File: src/rtl/sdram_init_wb_ctrl.sv
// SDRAM power-up init sequencer (NOP wait, PRECHARGE ALL, auto-refreshes, LOAD MODE) with a Wishbone ack front end.
// Define PERIODIC_REFRESH_EN to build the periodic auto-refresh scheduler that runs in IDLE.
module sdram_init_wb_ctrl #(
    parameter int          INIT_CYCLES  = 10000,
    parameter int          T_RP         = 2,
    parameter int          T_RFC        = 7,
    parameter int          T_MRD        = 2,
    parameter int          INIT_REFRESH = 8,
    parameter int          REF_INT      = 1560,
    parameter logic [12:0] MODE_REG     = 13'h033
) (
    input  logic        clk,
    input  logic        rst,
    input  logic        wb_cyc_i,
    input  logic        wb_stb_i,
    output logic        wb_ack_o,
    output logic        sdram_init_done,
    output logic        sdram_cs_n,
    output logic        sdram_ras_n,
    output logic        sdram_cas_n,
    output logic        sdram_we_n,
    output logic [12:0] sdram_a,
    output logic [1:0]  sdram_ba
);

    localparam int CNT_MAX = (INIT_CYCLES > REF_INT) ? INIT_CYCLES : REF_INT;
    localparam int CW      = $clog2(CNT_MAX + 1);
    localparam int RW      = $clog2(INIT_REFRESH + 1);

    // Wait counters are loaded with (t - 2) and exit on zero, giving t-1 NOP cycles.
    localparam logic [CW-1:0] RP_WAIT  = CW'((T_RP  > 1) ? T_RP  - 2 : 0);
    localparam logic [CW-1:0] RFC_WAIT = CW'((T_RFC > 1) ? T_RFC - 2 : 0);
    localparam logic [CW-1:0] MRD_WAIT = CW'((T_MRD > 1) ? T_MRD - 2 : 0);

    // {cs_n, ras_n, cas_n, we_n}
    localparam logic [3:0] CMD_INHIBIT = 4'b1111;
    localparam logic [3:0] CMD_NOP     = 4'b0111;
    localparam logic [3:0] CMD_PRE     = 4'b0010;
    localparam logic [3:0] CMD_REF     = 4'b0001;
    localparam logic [3:0] CMD_LMR     = 4'b0000;

    typedef enum logic [3:0] {
        S_RESET, S_PWRUP, S_PRE, S_PRE_WAIT, S_REF, S_REF_WAIT,
        S_LMR, S_LMR_WAIT, S_IDLE, S_AREF, S_AREF_WAIT
    } state_t;

    state_t          state_q, state_d;
    logic [CW-1:0]   cnt_q, cnt_d;
    logic [RW-1:0]   ref_cnt_q, ref_cnt_d;
    logic [3:0]      cmd_q, cmd_d;
    logic [12:0]     addr_q, addr_d;
    logic            ack_q, ack_d;
    logic            done_q, done_d;
`ifdef PERIODIC_REFRESH_EN
    logic [CW-1:0]   tmr_q, tmr_d;
    logic            pending_q, pending_d;
`endif

    always_comb begin
        // NOTE: every signal gets a default before the case so no path leaves a latch.
        state_d   = state_q;
        cnt_d     = cnt_q;
        ref_cnt_d = ref_cnt_q;
        done_d    = done_q;
`ifdef PERIODIC_REFRESH_EN
        tmr_d     = tmr_q;
        pending_d = pending_q;
`endif
        case (state_q)
            S_RESET: begin
                state_d = S_PWRUP;
                cnt_d   = '0;
            end
            S_PWRUP: begin
                if (cnt_q == CW'(INIT_CYCLES - 1)) state_d = S_PRE;
                else                               cnt_d   = cnt_q + CW'(1);
            end
            S_PRE: begin
                cnt_d   = RP_WAIT;
                state_d = (T_RP > 1) ? S_PRE_WAIT : S_REF;
            end
            S_PRE_WAIT: begin
                if (cnt_q == '0) state_d = S_REF;
                else             cnt_d   = cnt_q - CW'(1);
            end
            S_REF: begin
                ref_cnt_d = ref_cnt_q + RW'(1);
                cnt_d     = RFC_WAIT;
                if (T_RFC > 1)                            state_d = S_REF_WAIT;
                else if (ref_cnt_d == RW'(INIT_REFRESH))  state_d = S_LMR;
                else                                      state_d = S_REF;
            end
            S_REF_WAIT: begin
                if (cnt_q != '0)                          cnt_d   = cnt_q - CW'(1);
                else if (ref_cnt_q == RW'(INIT_REFRESH))  state_d = S_LMR;
                else                                      state_d = S_REF;
            end
            S_LMR: begin
                cnt_d = MRD_WAIT;
                if (T_MRD > 1) begin
                    state_d = S_LMR_WAIT;
                end else begin
                    state_d = S_IDLE;
                    done_d  = 1'b1;
                end
            end
            S_LMR_WAIT: begin
                if (cnt_q == '0) begin
                    state_d = S_IDLE;
                    done_d  = 1'b1;
                end else begin
                    cnt_d = cnt_q - CW'(1);
                end
            end
            S_IDLE: begin
`ifdef PERIODIC_REFRESH_EN
                if (tmr_q == CW'(REF_INT - 1)) begin
                    tmr_d     = '0;
                    pending_d = 1'b1;
                end else begin
                    tmr_d = tmr_q + CW'(1);
                end
                // A pending refresh is taken ahead of any new strobe, but never in an ack cycle.
                if (pending_q && !ack_q) begin
                    state_d   = S_AREF;
                    pending_d = 1'b0;
                end
`endif
            end
            S_AREF: begin
                cnt_d   = RFC_WAIT;
                state_d = (T_RFC > 1) ? S_AREF_WAIT : S_IDLE;
            end
            S_AREF_WAIT: begin
                if (cnt_q == '0) state_d = S_IDLE;
                else             cnt_d   = cnt_q - CW'(1);
            end
            default: state_d = S_RESET;
        endcase

        ack_d = (state_d == S_IDLE) && wb_cyc_i && wb_stb_i && !ack_q;

        cmd_d  = CMD_NOP;
        addr_d = '0;
        case (state_d)
            S_PRE: begin
                cmd_d      = CMD_PRE;
                addr_d[10] = 1'b1;
            end
            S_REF, S_AREF: cmd_d = CMD_REF;
            S_LMR: begin
                cmd_d  = CMD_LMR;
                addr_d = MODE_REG;
            end
            default: ;
        endcase
    end

    // NOTE: flops use non-blocking assignments so every register samples pre-edge values.
    always_ff @(posedge clk) begin
        if (rst) begin
            state_q   <= S_RESET;
            cnt_q     <= '0;
            ref_cnt_q <= '0;
            cmd_q     <= CMD_INHIBIT;
            addr_q    <= '0;
            ack_q     <= 1'b0;
            done_q    <= 1'b0;
`ifdef PERIODIC_REFRESH_EN
            tmr_q     <= '0;
            pending_q <= 1'b0;
`endif
        end else begin
            state_q   <= state_d;
            cnt_q     <= cnt_d;
            ref_cnt_q <= ref_cnt_d;
            cmd_q     <= cmd_d;
            addr_q    <= addr_d;
            ack_q     <= ack_d;
            done_q    <= done_d;
`ifdef PERIODIC_REFRESH_EN
            tmr_q     <= tmr_d;
            pending_q <= pending_d;
`endif
        end
    end

    assign {sdram_cs_n, sdram_ras_n, sdram_cas_n, sdram_we_n} = cmd_q;
    assign sdram_a         = addr_q;
    assign sdram_ba        = 2'b00;
    assign wb_ack_o        = ack_q;
    assign sdram_init_done = done_q;

endmodule

File: config.mk
export PLATFORM = asap7
export DESIGN_NAME = sdram_init_wb_ctrl
export DESIGN_NICKNAME = d
export VERILOG_FILES = /design/src/rtl/sdram_init_wb_ctrl.sv
export SDC_FILE = /design/constraint.sdc
export NUM_CORES = 1
export LEC_CHECK = 0
export BUFFER_PORTS_ARGS = -buffer_cell BUFx2_ASAP7_75t_R
export CORE_MARGIN = 1.5
export CORE_UTILIZATION = 55
export CORNER = TC
export DETAILED_ROUTE_END_ITERATION = 6
export PLACE_DENSITY_LB_ADDON = 0.2
export SLEW_MARGIN = 20
export SYNTH_ARGS = -nofsm -noshare
export SYNTH_HDL_FRONTEND = slang
export SYNTH_SLANG_ARGS = --single-unit
File: constraint.sdc
# times in ps, capacitances in fF
create_clock -name clk -period 750 [get_ports clk]
set_clock_uncertainty 15 [all_clocks]
set_input_delay 75 -clock clk [delete_from_list [all_inputs] [get_ports clk]]
set_output_delay 75 -clock clk [all_outputs]
set_load 2 [all_outputs]
* Word-level counts from Yosys, hierarchy flattened
Cells that the tools add are included.
Word-level totals: bits of input ports 4, memory bits (read-only) 0, bits in latches 0, memory bits (writable) 0, memories kept 0, word-level logic and storage cells 59, register bits 41
Operators by class: bitwise operators 0, multiplexer cells 13, shift-type cells 0, div/mod/pow operators 0, magnitude comparators 0, reduce and logical (&&, ||, !) cells 15, multipliers 0, equality and inequality tests 20, $add $sub $neg 3
Operators by type and width (number):
- $pmux 14 s5 | 1
- $mux 14 | 3
- $pmux 4 s10 | 1
- $eq 4x3->1 const B | 6
- $eq 4x4->1 const B | 6
- $mux 4 | 4
- $add 14x1->14 const B | 1
- $eq 14x14->1 const B | 1
- $logic_not 14->1 | 1
- $reduce_bool 14->1 | 1
- $sub 14x1->14 const B | 1
- $eq 4x2->1 const B | 3
- $pmux 3 s3 | 1
- $mux 6 | 1
- $ne 2x2->1 const B | 3
- $reduce_or 2->1 | 3
- $reduce_or 3->1 | 2
- $reduce_bool 5->1 | 1
- $add 4x1->4 const B | 1
- $eq 4x1->1 const B | 1
- $logic_not 4->1 | 1
- $reduce_and 4->1 | 1
- $logic_and 1x1->1 | 3
- $mux 2 | 1
- 3 further kinds | 3

* Longest topological paths before layout
Gate-level depths: netlist (run 1).
depth in word-level cells 8, mapped depth 14, gate-level depth less buffers 12

* Worst setup path after synthesis (run 1)
OpenSTA, ideal clock, no wires.
path type flip-flop to flip-flop, start point reg state_q[3], end point reg cnt_q[12], setup time 20.0 ps, path buffers 1, arrival 460.4 ps, slack 254.7 ps, period minus slack after synthesis 495.3 ps, required time 715.0 ps, cell stages (with the launch flop) 13, cell sequence DFFHQNx1 INVx1 AO21x1 NAND2x2 INVx3 BUFx3 FAx1 OR2x2 AO31x2 AO222x2 OR5x1 AOI211x1 OA31x2
On the way: word-level cells in the longest chain between the ends 4, elaborated cells between the ends (all ways) 19, those cells by class 12 x eq/ne; 1 x mux; 6 x reduce/logical
RTL lines:
- from (decl) | RTL line 47 | state_t state_q, state_d;
- from (signal assigned) | RTL line 174 | state_q <= state_d;
- $eq 4x4->1, or another cell as far along | RTL line 69 | case (state_q)
- $reduce_or 3->1 (no source line) or $reduce_or 2->1 (tied branches)
- $reduce_bool 5->1 (no source line) or $ne 2x2->1 (tied branches)
- $reduce_and 4->1 (no source line)
- to (signal assigned) | RTL line 175 | cnt_q <= cnt_d;
- to (decl) | RTL line 48 | logic [CW-1:0] cnt_q, cnt_d;
Several ways; a longest one is shown, not always the timed one. A chain may end at the register's enable or synchronous reset.

* Final worst setup path (run 1)
Same ends and word-level chain as after synthesis.

==> results of run 1 <==
==> cells in the final DEF (no fill, tap or decap), drive strengths merged, types with 10 or more instances in the layout <==
cell / n
TIELO: 10
NAND2: 10
AND3: 24
AND2: 19
BUF: 22
AO21: 16
OA21: 11
INV: 32
NOR2: 11
OR3: 10
AND4: 14
DFFHQN: 30
==> registers in the layout, summed over array words and instances (netlist names) <==
name / count
cnt_q: 14
cmd_q: 4
ref_cnt_q: 4
state_q: 4
sdram_a: 2
sdram_init_done: 1
wb_ack_o: 1
==> power by group through the flow <==
| stage | registers (W) | clock network [W] | logic (W) |
|---|---|---|---|
| floorplan | 0.0000494 | 0 | 0.00000804 |
| global placement | 0.0000499 | 0 | 0.00000706 |
| detailed placement | 0.0000499 | 0 | 0.00000703 |
| CTS | 0.0000478 | 0.0000461 | 0.00000705 |
| global route | 0.0000479 | 0.0000474 | 0.00000751 |
| finish | 0.0000479 | 0.0000454 | 0.00000714 |
==> logic make-up after synthesis <==
logic type	Yosys count
XOR/XNOR	8
flip-flops	30
AND/OR/NAND/NOR	124
adder cells (fa/ha/maj)	1
buffers and inverters	65
AO/OA/AOI/OAI	57
other	1
==> area by class of cell <==
| cell class | count | area share [%] |
|---|---|---|
| inverter | 32 | 4.227 |
| timing repair buffer | 14 | 2.901 |
| clock buffer | 8 | 3.191 |
| sequential | 30 | 24.87 |
| multi-input combinational | 190 | 58.93 |
| tie | 10 | 1.243 |
| tap | 56 | 4.642 |
==> worst reg2reg max path, delay by kind of cell (launching register included) <==
| family | cells | stage delay [ps] |
|---|---|---|
| AOI/OAI and AO/OA | 5 | 171 |
| buffers and inverters | 2 | 87 |
| and+or+nand+nor | 3 | 129 |
| adders and majority gates | 1 | 54 |
| DFF | 1 | 97 |
==> worst max path at each step <==
stage                     startpoint   endpoint  slack (ps)  depth (start not counted)
after global placement    state_q[3]  cnt_q[12]         207                         11
after CTS                 state_q[3]  cnt_q[12]         197                         11
final                     state_q[3]  cnt_q[12]         186                         11
after floorplan           state_q[3]  cnt_q[12]         255                         12
after detailed placement  state_q[3]  cnt_q[12]         198                         11
after global routing      state_q[3]  cnt_q[12]         175                         11
==> through the flow <==
| stage | hold slack, ps | util (%) | cells | power (W) | worst slack (ps) |
|---|---|---|---|---|---|
| floorplan | 42.60 | - | 295 | 0.00005747 | 254.7 |
| global placement | 45.61 | 57.54 | 332 | 0.00005699 | 206.8 |
| detailed placement | 45.69 | 57.54 | 332 | 0.00005694 | 197.8 |
| CTS | 16.07 | 59.43 | 340 | 0.0001010 | 196.7 |
| global route | 14.23 | 59.43 | 340 | 0.0001028 | 175.0 |
| finish | 17.02 | 59.43 | 340 | 0.0001004 | 186.3 |
==> per-layer routing <==
layer	up-vias	global-route usage [%]	part of all wire [%]
M7	-	0	0
M6	0	0	0
M5	0	1.648	1.7
M4	17	2.360	11
M3	186	12.14	47
M2	1307	14.92	40
M1	980	-	-
==> results.toml, run 1 <==
[floorplanning]
fp.dieH_um = 10.85
start_util_pct = 57.26
rows = 28
core_area_um2 = 59.19
dieArea_um2 = 117.7
fp.dieW_um = 10.85
ios = 25

[placed_design]
dp_hpwl_um = 454.3
port-buffer-count = 14
post_dp_cell_area_um2 = 34.06
gp_congestion = 0.5504

[yosys]
async_flop_share_pct = 0
ys.flop_type = "DFFHQNx1"
synth_top_area_share_pct = 25.81
synthAdderAreaFrac_pct = 0.6022
syn_area_per_cell_um2 = 0.1185
ys_ff_latch = 30
ys.warnings.count = 1
syn_area_um2 = 33.90
synth-compound-area-share_pct = 19.83
synth.distinct_cells = 45
ys_seq_area_share_pct = 25.81
ys_top_cells_by_count = "DFFHQNx1, INVx1, AND3x1, BUFx2, AND2x2"
yosysTopAreaCell = "DFFHQNx1"
synth.area.top_cells = "DFFHQNx1, AND3x1, AND2x2"
synth_comb_area_leader = "simple AND/OR/NAND/NOR gates"
postSynthCellCount = 286
synth_simple_gate_area_share_pct = 36.95
yosys.area_share.xor_xnor_pct = 3.785

[power]
p_sw_share_pct = 22.64
leakage_nw = 35.27
p_clk_share_pct = 45.2
seqPwrFrac_pct = 47.6
p_switching_w = 0.00002274
p_per_area_mw_per_mm2 = 2855
p_comb_share_pct = 7.1
p_int_w = 0.00007766
ir_drop_mv = 0.8758

[cells_and_area]
area_delta_synth_final_pct = 3.786
seq_area_um2 = 8.748
final_nets = 288
final_area_um2 = 35.18
num_antenna_cells = 0
fill_cells = 322
layout-drive-gt1-share_pct = 31.69
multi_input_area_um2 = 20.73

[outcome]
status = "finished, final reports clean"

[grt]
track_usage_pct = 6.406
grt_pass1_vias = 2117
grt_overflow_total = 0
grt_start_max_net_pins = 22
grt_pass1_wl_um = 1007

[clock_tree]
cts_sinks = 30
clk_latency_ps = 52
cts_setup_buffers = 0
htreeDepth = 2
hold_buffers = 0
cts_root_buf = "BUFx2"
path_clk_slew_ps = 31
cts_made_buffers = 5
ctsResizeCount = 0
clockBufferDepth = 2
cts_tree = "built"

[sta]
fmax_mhz = 1774
maxSlewViolCount = 0
finalCritPeriodShare_pct = 75.16
min_period_ps = 563.7
finalHoldViolCount = 0
grt_setup_unrepaired = "no"
worst_pin_slew_ps = 149.0
setup_tns_ps = 0
setup_viol = 0
maxSlewHeadroom_pct = 53.44

[worst_setup_path]
crit_fanout = 15
timing.rr.end = "cnt_q[12]"
r2r-start = "state_q[3]"
worst_path_max_delay_cell = "DFFHQNx1"
ff2ff_setup_slack_ps = 186
rr_worst_depth = 11
path_buf_inv = 2
max_stage_delay_ps = 97
critPathKind = "reg -> reg"
required_ps = 775
crit_family = "compound AO/OA/AOI/OAI gates"
start_kind = "flop"
critPathArrivalTime_ps = 589
critPathCaptureType = "flop"
path_cells = "INVx1 > AO21x1 > NAND2x2 > INVx3 > FAx1 > OR2x2 > AO31x2 > AO222x2 > OR5x1 > AOI211x1 > OA31x2"

[hold_path]
hold_class = "in -> reg"
min_path_cells = 1
hold_end = "cmd_q[3]"
hold_start = "rst"

[route]
wl_m3_um = 298
route.m4.wl_um = 71
routedWlPerCell_um = 1.871
dr.pass1.iters = 6
vias = 2490
wl_m2_um = 254
postRouteAntennaNets = 0
drc = 0
routed_via_density = 7.324
initialDrtViolationCount = 93
wl_um = 636

[flow_run]
drv_cap = 0
Note: power is estimated with default switching activity, not from simulation.
==> run 2, diff against run 1 <==
- ABC_AREA: not set -> 1
- clock period: 750 -> 570 ps (I/O delays scaled with it)
==> run 2 against run 1 <==
Sequential cell count unchanged. Total power increased by 17%. Register-to-register slack got worse by 78 ps. Maximum frequency increased by 22%. Worst setup slack got worse by 78 ps. Design area increased by 15%. Critical endpoint is now cnt_q[10]. Final cell count increased by 19%. Area after synthesis increased by 14%. Count of clock-buffer cells in the layout unchanged.
==> results.toml, run 2 <==
[yosys]
syn_area_per_cell_um2 = 0.1146
ys.warnings.count = 1
syn_area_um2 = 38.51
ys_seq_area_share_pct = 22.72
ys.flop_type = "DFFHQNx1"
postSynthCellCount = 336
async_flop_share_pct = 0
synth_top_area_share_pct = 22.72
yosysTopAreaCell = "DFFHQNx1"
ys_top_cells_by_count = "INVx1, NAND2x1, AOI21x1, DFFHQNx1, NOR2x1"
synth.area.top_cells = "DFFHQNx1, NAND2x1, AOI21x1"
ys_ff_latch = 30
synth.distinct_cells = 34
synth.most_common_cell = "INVx1"

[worst_setup_path]
ff2ff_setup_slack_ps = 108
path_cells = "INVx4 > NOR2x2 > NAND2x2 > NAND2x2 > NOR2x2 > BUFx3 > XOR2x2 > NOR2x1 > NAND2x1 > NAND2x1 > AND2x2 > OAI21x1 > NAND2x1 > AOI21x1"
max_stage_delay_ps = 86
worst_path_max_delay_cell = "DFFHQNx1"
crit_family = "simple AND/OR/NAND/NOR gates"
path_buf_inv = 2
crit_path_frequent_cell = "NAND2x1"
start_kind = "flop"
critPathKind = "reg -> reg"
critPathArrivalTime_ps = 484
critPathCaptureType = "flop"
crit_fanout = 18
required_ps = 592

[hold_path]
hold_class = "in -> reg"

[cells_and_area]
layout-drive-gt1-share_pct = 28.61
top_register = "cnt_q"
final_cell_mix = "INVx1, NAND2x1, AOI21x1, DFFHQNx1, NOR2x1"
area_delta_synth_final_pct = 5.376
final_nets = 350
mostFrequentLayoutCell = "INVx1"
num_antenna_cells = 0
largest_reg_flops = 14
final_area_um2 = 40.58

[placed_design]
pre_cts_slack_ps = 116.2
gp_congestion = 0.5466
port-buffer-count = 14
dp_hpwl_um = 538
post_dp_cell_area_um2 = 39.82

[sta]
fmax_mhz = 2166
setup_tns_ps = 0
min_period_ps = 461.7
finalHoldViolCount = 0
maxSlewHeadroom_pct = 60.95
setup_viol = 0
worst_pin_slew_ps = 125.0
grt_setup_unrepaired = "no"
fin_ws_ps = 108.3
maxSlewViolCount = 0
finalCritPeriodShare_pct = 81.01

[grt]
grt_start_max_net_pins = 19
track_usage_pct = 6.562
grt_overflow_total = 0
grt_pass1_vias = 2326
grt_pass1_wl_um = 1083

[outcome]
status = "finished, final reports clean"

[route]
vias = 2577
initialDrtViolationCount = 33
wl_um = 667
dr.pass1.iters = 4
postRouteAntennaNets = 0
drc = 0
routedWlPerCell_um = 1.643
routed_via_density = 6.347

[power]
leakage_nw = 39.40
ir_drop_mv = 0.8458
p_per_area_mw_per_mm2 = 2887

[clock_tree]
cts_root_buf = "BUFx2"
clockBufferDepth = 2
cts_sinks = 30
hold_buffers = 0
path_clk_slew_ps = 30
cts_made_buffers = 5
cts_tree = "built"
clk_latency_ps = 52
htreeDepth = 2
ctsResizeCount = 0
cts_setup_buffers = 0

[floorplanning]
fp.dieW_um = 11.37
ios = 25
start_util_pct = 57.16
fp.dieH_um = 11.37
core_area_um2 = 67.36
rows = 30
dieArea_um2 = 129.2

[flow_run]
drv_cap = 0
==> run 2: changes by cell type after synthesis, moves of 11 or more <==
cell | previous run | this run
NAND2x1 | 9 | 41
AOI21x1 | 4 | 30
OAI21x1 | 5 | 16
INVx1 | 30 | 42
AND3x1 | 24 | 13
XOR2x2 | 1 | 15
NOR2x1 | 11 | 26
==> run 2: worst register-to-register path, delay by kind of cell, from the launching register on <==
family                 cells  stage delay [ps]
XOR/XNOR                   1               51
flip-flops                 1               86
buffers and inverters      2               68
AO/OA/AOI/OAI              2               25
AND/OR/NAND/NOR            9              202
==> run 2: cell families after synthesis <==
logic type / after synthesis / synth area share (%)
other cells: 1 / 0.1136
simple gates: 137 / 35.48
fa+ha+maj: 1 / 0.5301
compound gates: 76 / 22.49
xor+xnor: 17 / 7.119
flops: 30 / 22.72
buf+inv: 74 / 11.55
==> run 2: worst paths after layout <==
kind	from	to	depth (start not counted)
hold reg to reg	ref_cnt_q[3]	ref_cnt_q[3]	2
hold / removal	rst	cmd_q[3]	1
setup reg to reg	state_q[3]	cnt_q[10]	14
setup / recovery	state_q[3]	cnt_q[10]	14
==> run 2: area by class of cell <==
class / instances / area (um2)
tie: 10 / 0.4374
fill: 385 / 26.78
multi-input combinational: 231 / 25.27
tap: 60 / 1.750
inverter: 52 / 2.508
clock buffer: 8 / 0.7582
timing repair buffer: 15 / 1.108
sequential: 30 / 8.748
==> run 2: stage by stage <==
step	power [W]	cells	hold slack, ps	util, %
after floorplan	0.00007692	345	31.39	-
after global placement	0.00007692	398	48.58	59.11
after detailed placement	0.00007696	398	49.66	59.11
after CTS	0.0001173	406	14.55	60.24
after global routing	0.0001196	406	13.03	60.24
final	0.0001171	406	13.54	60.24
==> run 2: power breakdown <==
| group | switching [W] | leakage, nW | internal [W] |
|---|---|---|---|
| clock | 0.0000218 | 0.853 | 0.0000211 |
| sequential | 0.000000829 | 6.57 | 0.0000622 |
| combinational | 0.00000788 | 32.0 | 0.00000334 |
==> run 2: metal layers <==
| layer | vias up | global-route usage (%) | routed length, um | part of all wire, % |
|---|---|---|---|---|
| M7 | - | 0 | 0 | 0 |
| M6 | 0 | 0 | 0 | 0 |
| M5 | 0 | 1.509 | 13 | 1.9 |
| M4 | 15 | 2.032 | 64 | 9.6 |
| M3 | 128 | 11.46 | 289 | 43 |
| M2 | 1369 | 17.04 | 299 | 45 |
| M1 | 1065 | - | - | - |
==> run 3, diff against run 2 <==
- ABC_AREA: 1 -> 0
- CORE_UTILIZATION: 55 -> 54
- clock period: 570 -> 400 ps (I/O delays scaled with it)
==> run 3 against run 2 <==
Design area fell by 3.8%. Critical path depth down 2. The run now ends with negative setup slack unresolved. Die area decreased by 7.7%. Total power increased by 36%. Sequential power up 42%. Sequential cell count did not move.
==> results.toml, run 3 (synthesis results as in run 1) <==
[sta]
hold_slack_ps = 7.534
worst_pin_slew_ps = 152.2
fin_ws_ps = -6.311
grt_setup_unrepaired = "yes"
setup_viol = 3
finalHoldViolCount = 0
finalCritPeriodShare_pct = 101.6
min_period_ps = 406.3
fmax_mhz = 2461
maxSlewHeadroom_pct = 52.43
maxSlewViolCount = 0

[clock_tree]
cts_sinks = 30
htreeDepth = 2
cts_root_buf = "BUFx2"
cts_tree = "built"
clk_latency_ps = 52
cts_made_buffers = 5
clockBufferDepth = 2
path_clk_slew_ps = 33

[floorplanning]
dieArea_um2 = 119.3
ios = 25
fp.dieW_um = 10.92
start_util_pct = 56.87
rows = 28
fp.dieH_um = 10.92
core_area_um2 = 59.60

[worst_setup_path]
rr_worst_depth = 12
critPathArrivalTime_ps = 431
crit_fanout = 4
startpoint = "state_q[2]"
critPathKind = "reg -> reg"
timing.rr.end = "cnt_q[12]"
ff2ff_setup_slack_ps = -6
start_kind = "flop"
critPathCaptureType = "flop"
r2r-start = "state_q[2]"
crit_end = "cnt_q[12]"
required_ps = 424

[cells_and_area]
final_area_um2 = 39.02
utilization_pct = 65.46
area_delta_synth_final_pct = 15.10
fill_cells = 340
top_register = "cnt_q"
mostFrequentLayoutCell = "BUFx3"
final_nets = 337
largest_reg_flops = 14
layout-drive-gt1-share_pct = 42.94
stdcell_count = 389
num_antenna_cells = 0
final_cell_mix = "BUFx3, DFFHQNx1, INVx1"

[flow_run]
drv_cap = 0

[power]
p_sw_share_pct = 27.76
seqPwrFrac_pct = 55.9
p_clk_share_pct = 33.2
p_switching_w = 0.00004426
leakage_nw = 43.41
p_int_w = 0.0001151
p_per_area_mw_per_mm2 = 4086
p_comb_share_pct = 10.9
ir_drop_mv = 1.325

[grt]
grt_overflow_total = 0
grt_pass1_wl_um = 1117
grt_pass1_vias = 2405
track_usage_pct = 7.088
grt_start_max_net_pins = 22

[route]
drc = 0
initialDrtViolationCount = 81
postRouteAntennaNets = 0
vias = 2759
routedWlPerCell_um = 1.825
wl_um = 710
dr.pass1.iters = 4
routed_via_density = 7.093

[placed_design]
port-buffer-count = 14
gp_congestion = 0.5614
dp.cells = 369
dp_hpwl_um = 530.4
post_dp_cell_area_um2 = 37.38

[outcome]
violations = "negative setup slack"
status = "complete, but fails checks"

[hold_path]
hold_class = "in -> reg"
hold_start = "wb_cyc_i"
==> run 3: cell count changes in the layout (fill, tap and decap cells not counted), sizes merged, moves of 5 or more <==
cell   before  now
XNOR2       1    7
OAI21      16    5
AND3       13   24
INV        52   34
OR4         3    8
NAND2      50   10
AND5        2    9
NOR2       35   11
AOI21      30    4
XOR2       16    1
AND4        6   14
BUF        23   69
OR3         2   10
OR2         1    9
==> run 3: how the worst min path moves through the flow <==
stage / to / slack (ps) / cells past startpoint
2_1_floorplan: cmd_q[3] / 14 / 0
3_3_place_gp: wb_ack_o / 44 / 1
3_5_place_dp: cmd_q[3] / 45 / 1
4_1_cts: wb_ack_o / 6 / 3
5_1_grt: wb_ack_o / 3 / 3
6_report: wb_ack_o / 8 / 3
==> run 3: final cells by class <==
cell class / instances / area, um2 / area share (%)
multi-input combinational: 190 / 20.82 / 53.36
sequential: 30 / 8.748 / 22.42
timing repair buffer: 63 / 5.249 / 13.45
tap: 56 / 1.633 / 4.185
inverter: 32 / 1.502 / 3.849
clock buffer: 6 / 0.4811 / 1.233
tie: 10 / 0.4374 / 1.121
clock inverter: 2 / 0.1458 / 0.3737
==> run 3: critical path, cell delays in order, from the launching register on <==
cell and delay (ps):
DFFHQNx1 73, NAND2x2 19, OA21x2 29, NAND2x2 13
INVx3 10, FAx1 27, BUFx3 29, AO22x2 25
AO222x2 50, BUFx3 23, NAND3x1 17, AND4x1 36
OA31x2 27
==> run 3: repair_timing <==
action	CTS	global route
pin swaps	12	9
setup buffers	4	4
resized for setup	0	1
endpoints found under the hold margin	5	0
gates cloned	0	0
endpoints found under the setup margin	2	3
hold buffers	4	0
==> run 3: per-layer routing <==
metal  up-vias  routed length [um]  GRT usage [%]
M7           -                   0              0
M3         192                 343          14.14
M6           0                   0              0
M4          18                  78          2.049
M1        1078                   -              -
M5           0                  13          1.706
M2        1471                 274          16.40
==> run 3: power groups by stage <==
stage,Sequential [W],Combinational [W],Clock [W]
after floorplan,0.0000927,0.0000151,0
after global placement,0.0000931,0.0000162,0
after detailed placement,0.0000931,0.0000162,0
after CTS,0.0000892,0.0000168,0.0000537
after global routing,0.0000891,0.0000180,0.0000573
final,0.0000892,0.0000173,0.0000529
==> run 3: stage by stage <==
stage	TNS [ps]	setup slack [ps]	total power, W
detailed placement	-7.397	-4.526	0.0001093
finish	-10.28	-6.311	0.0001594
floorplan	-198.7	-62.89	0.0001077
global route	-34.99	-14.37	0.0001644
global placement	-1.211	-1.211	0.0001093
CTS	-8.675	-4.835	0.0001597
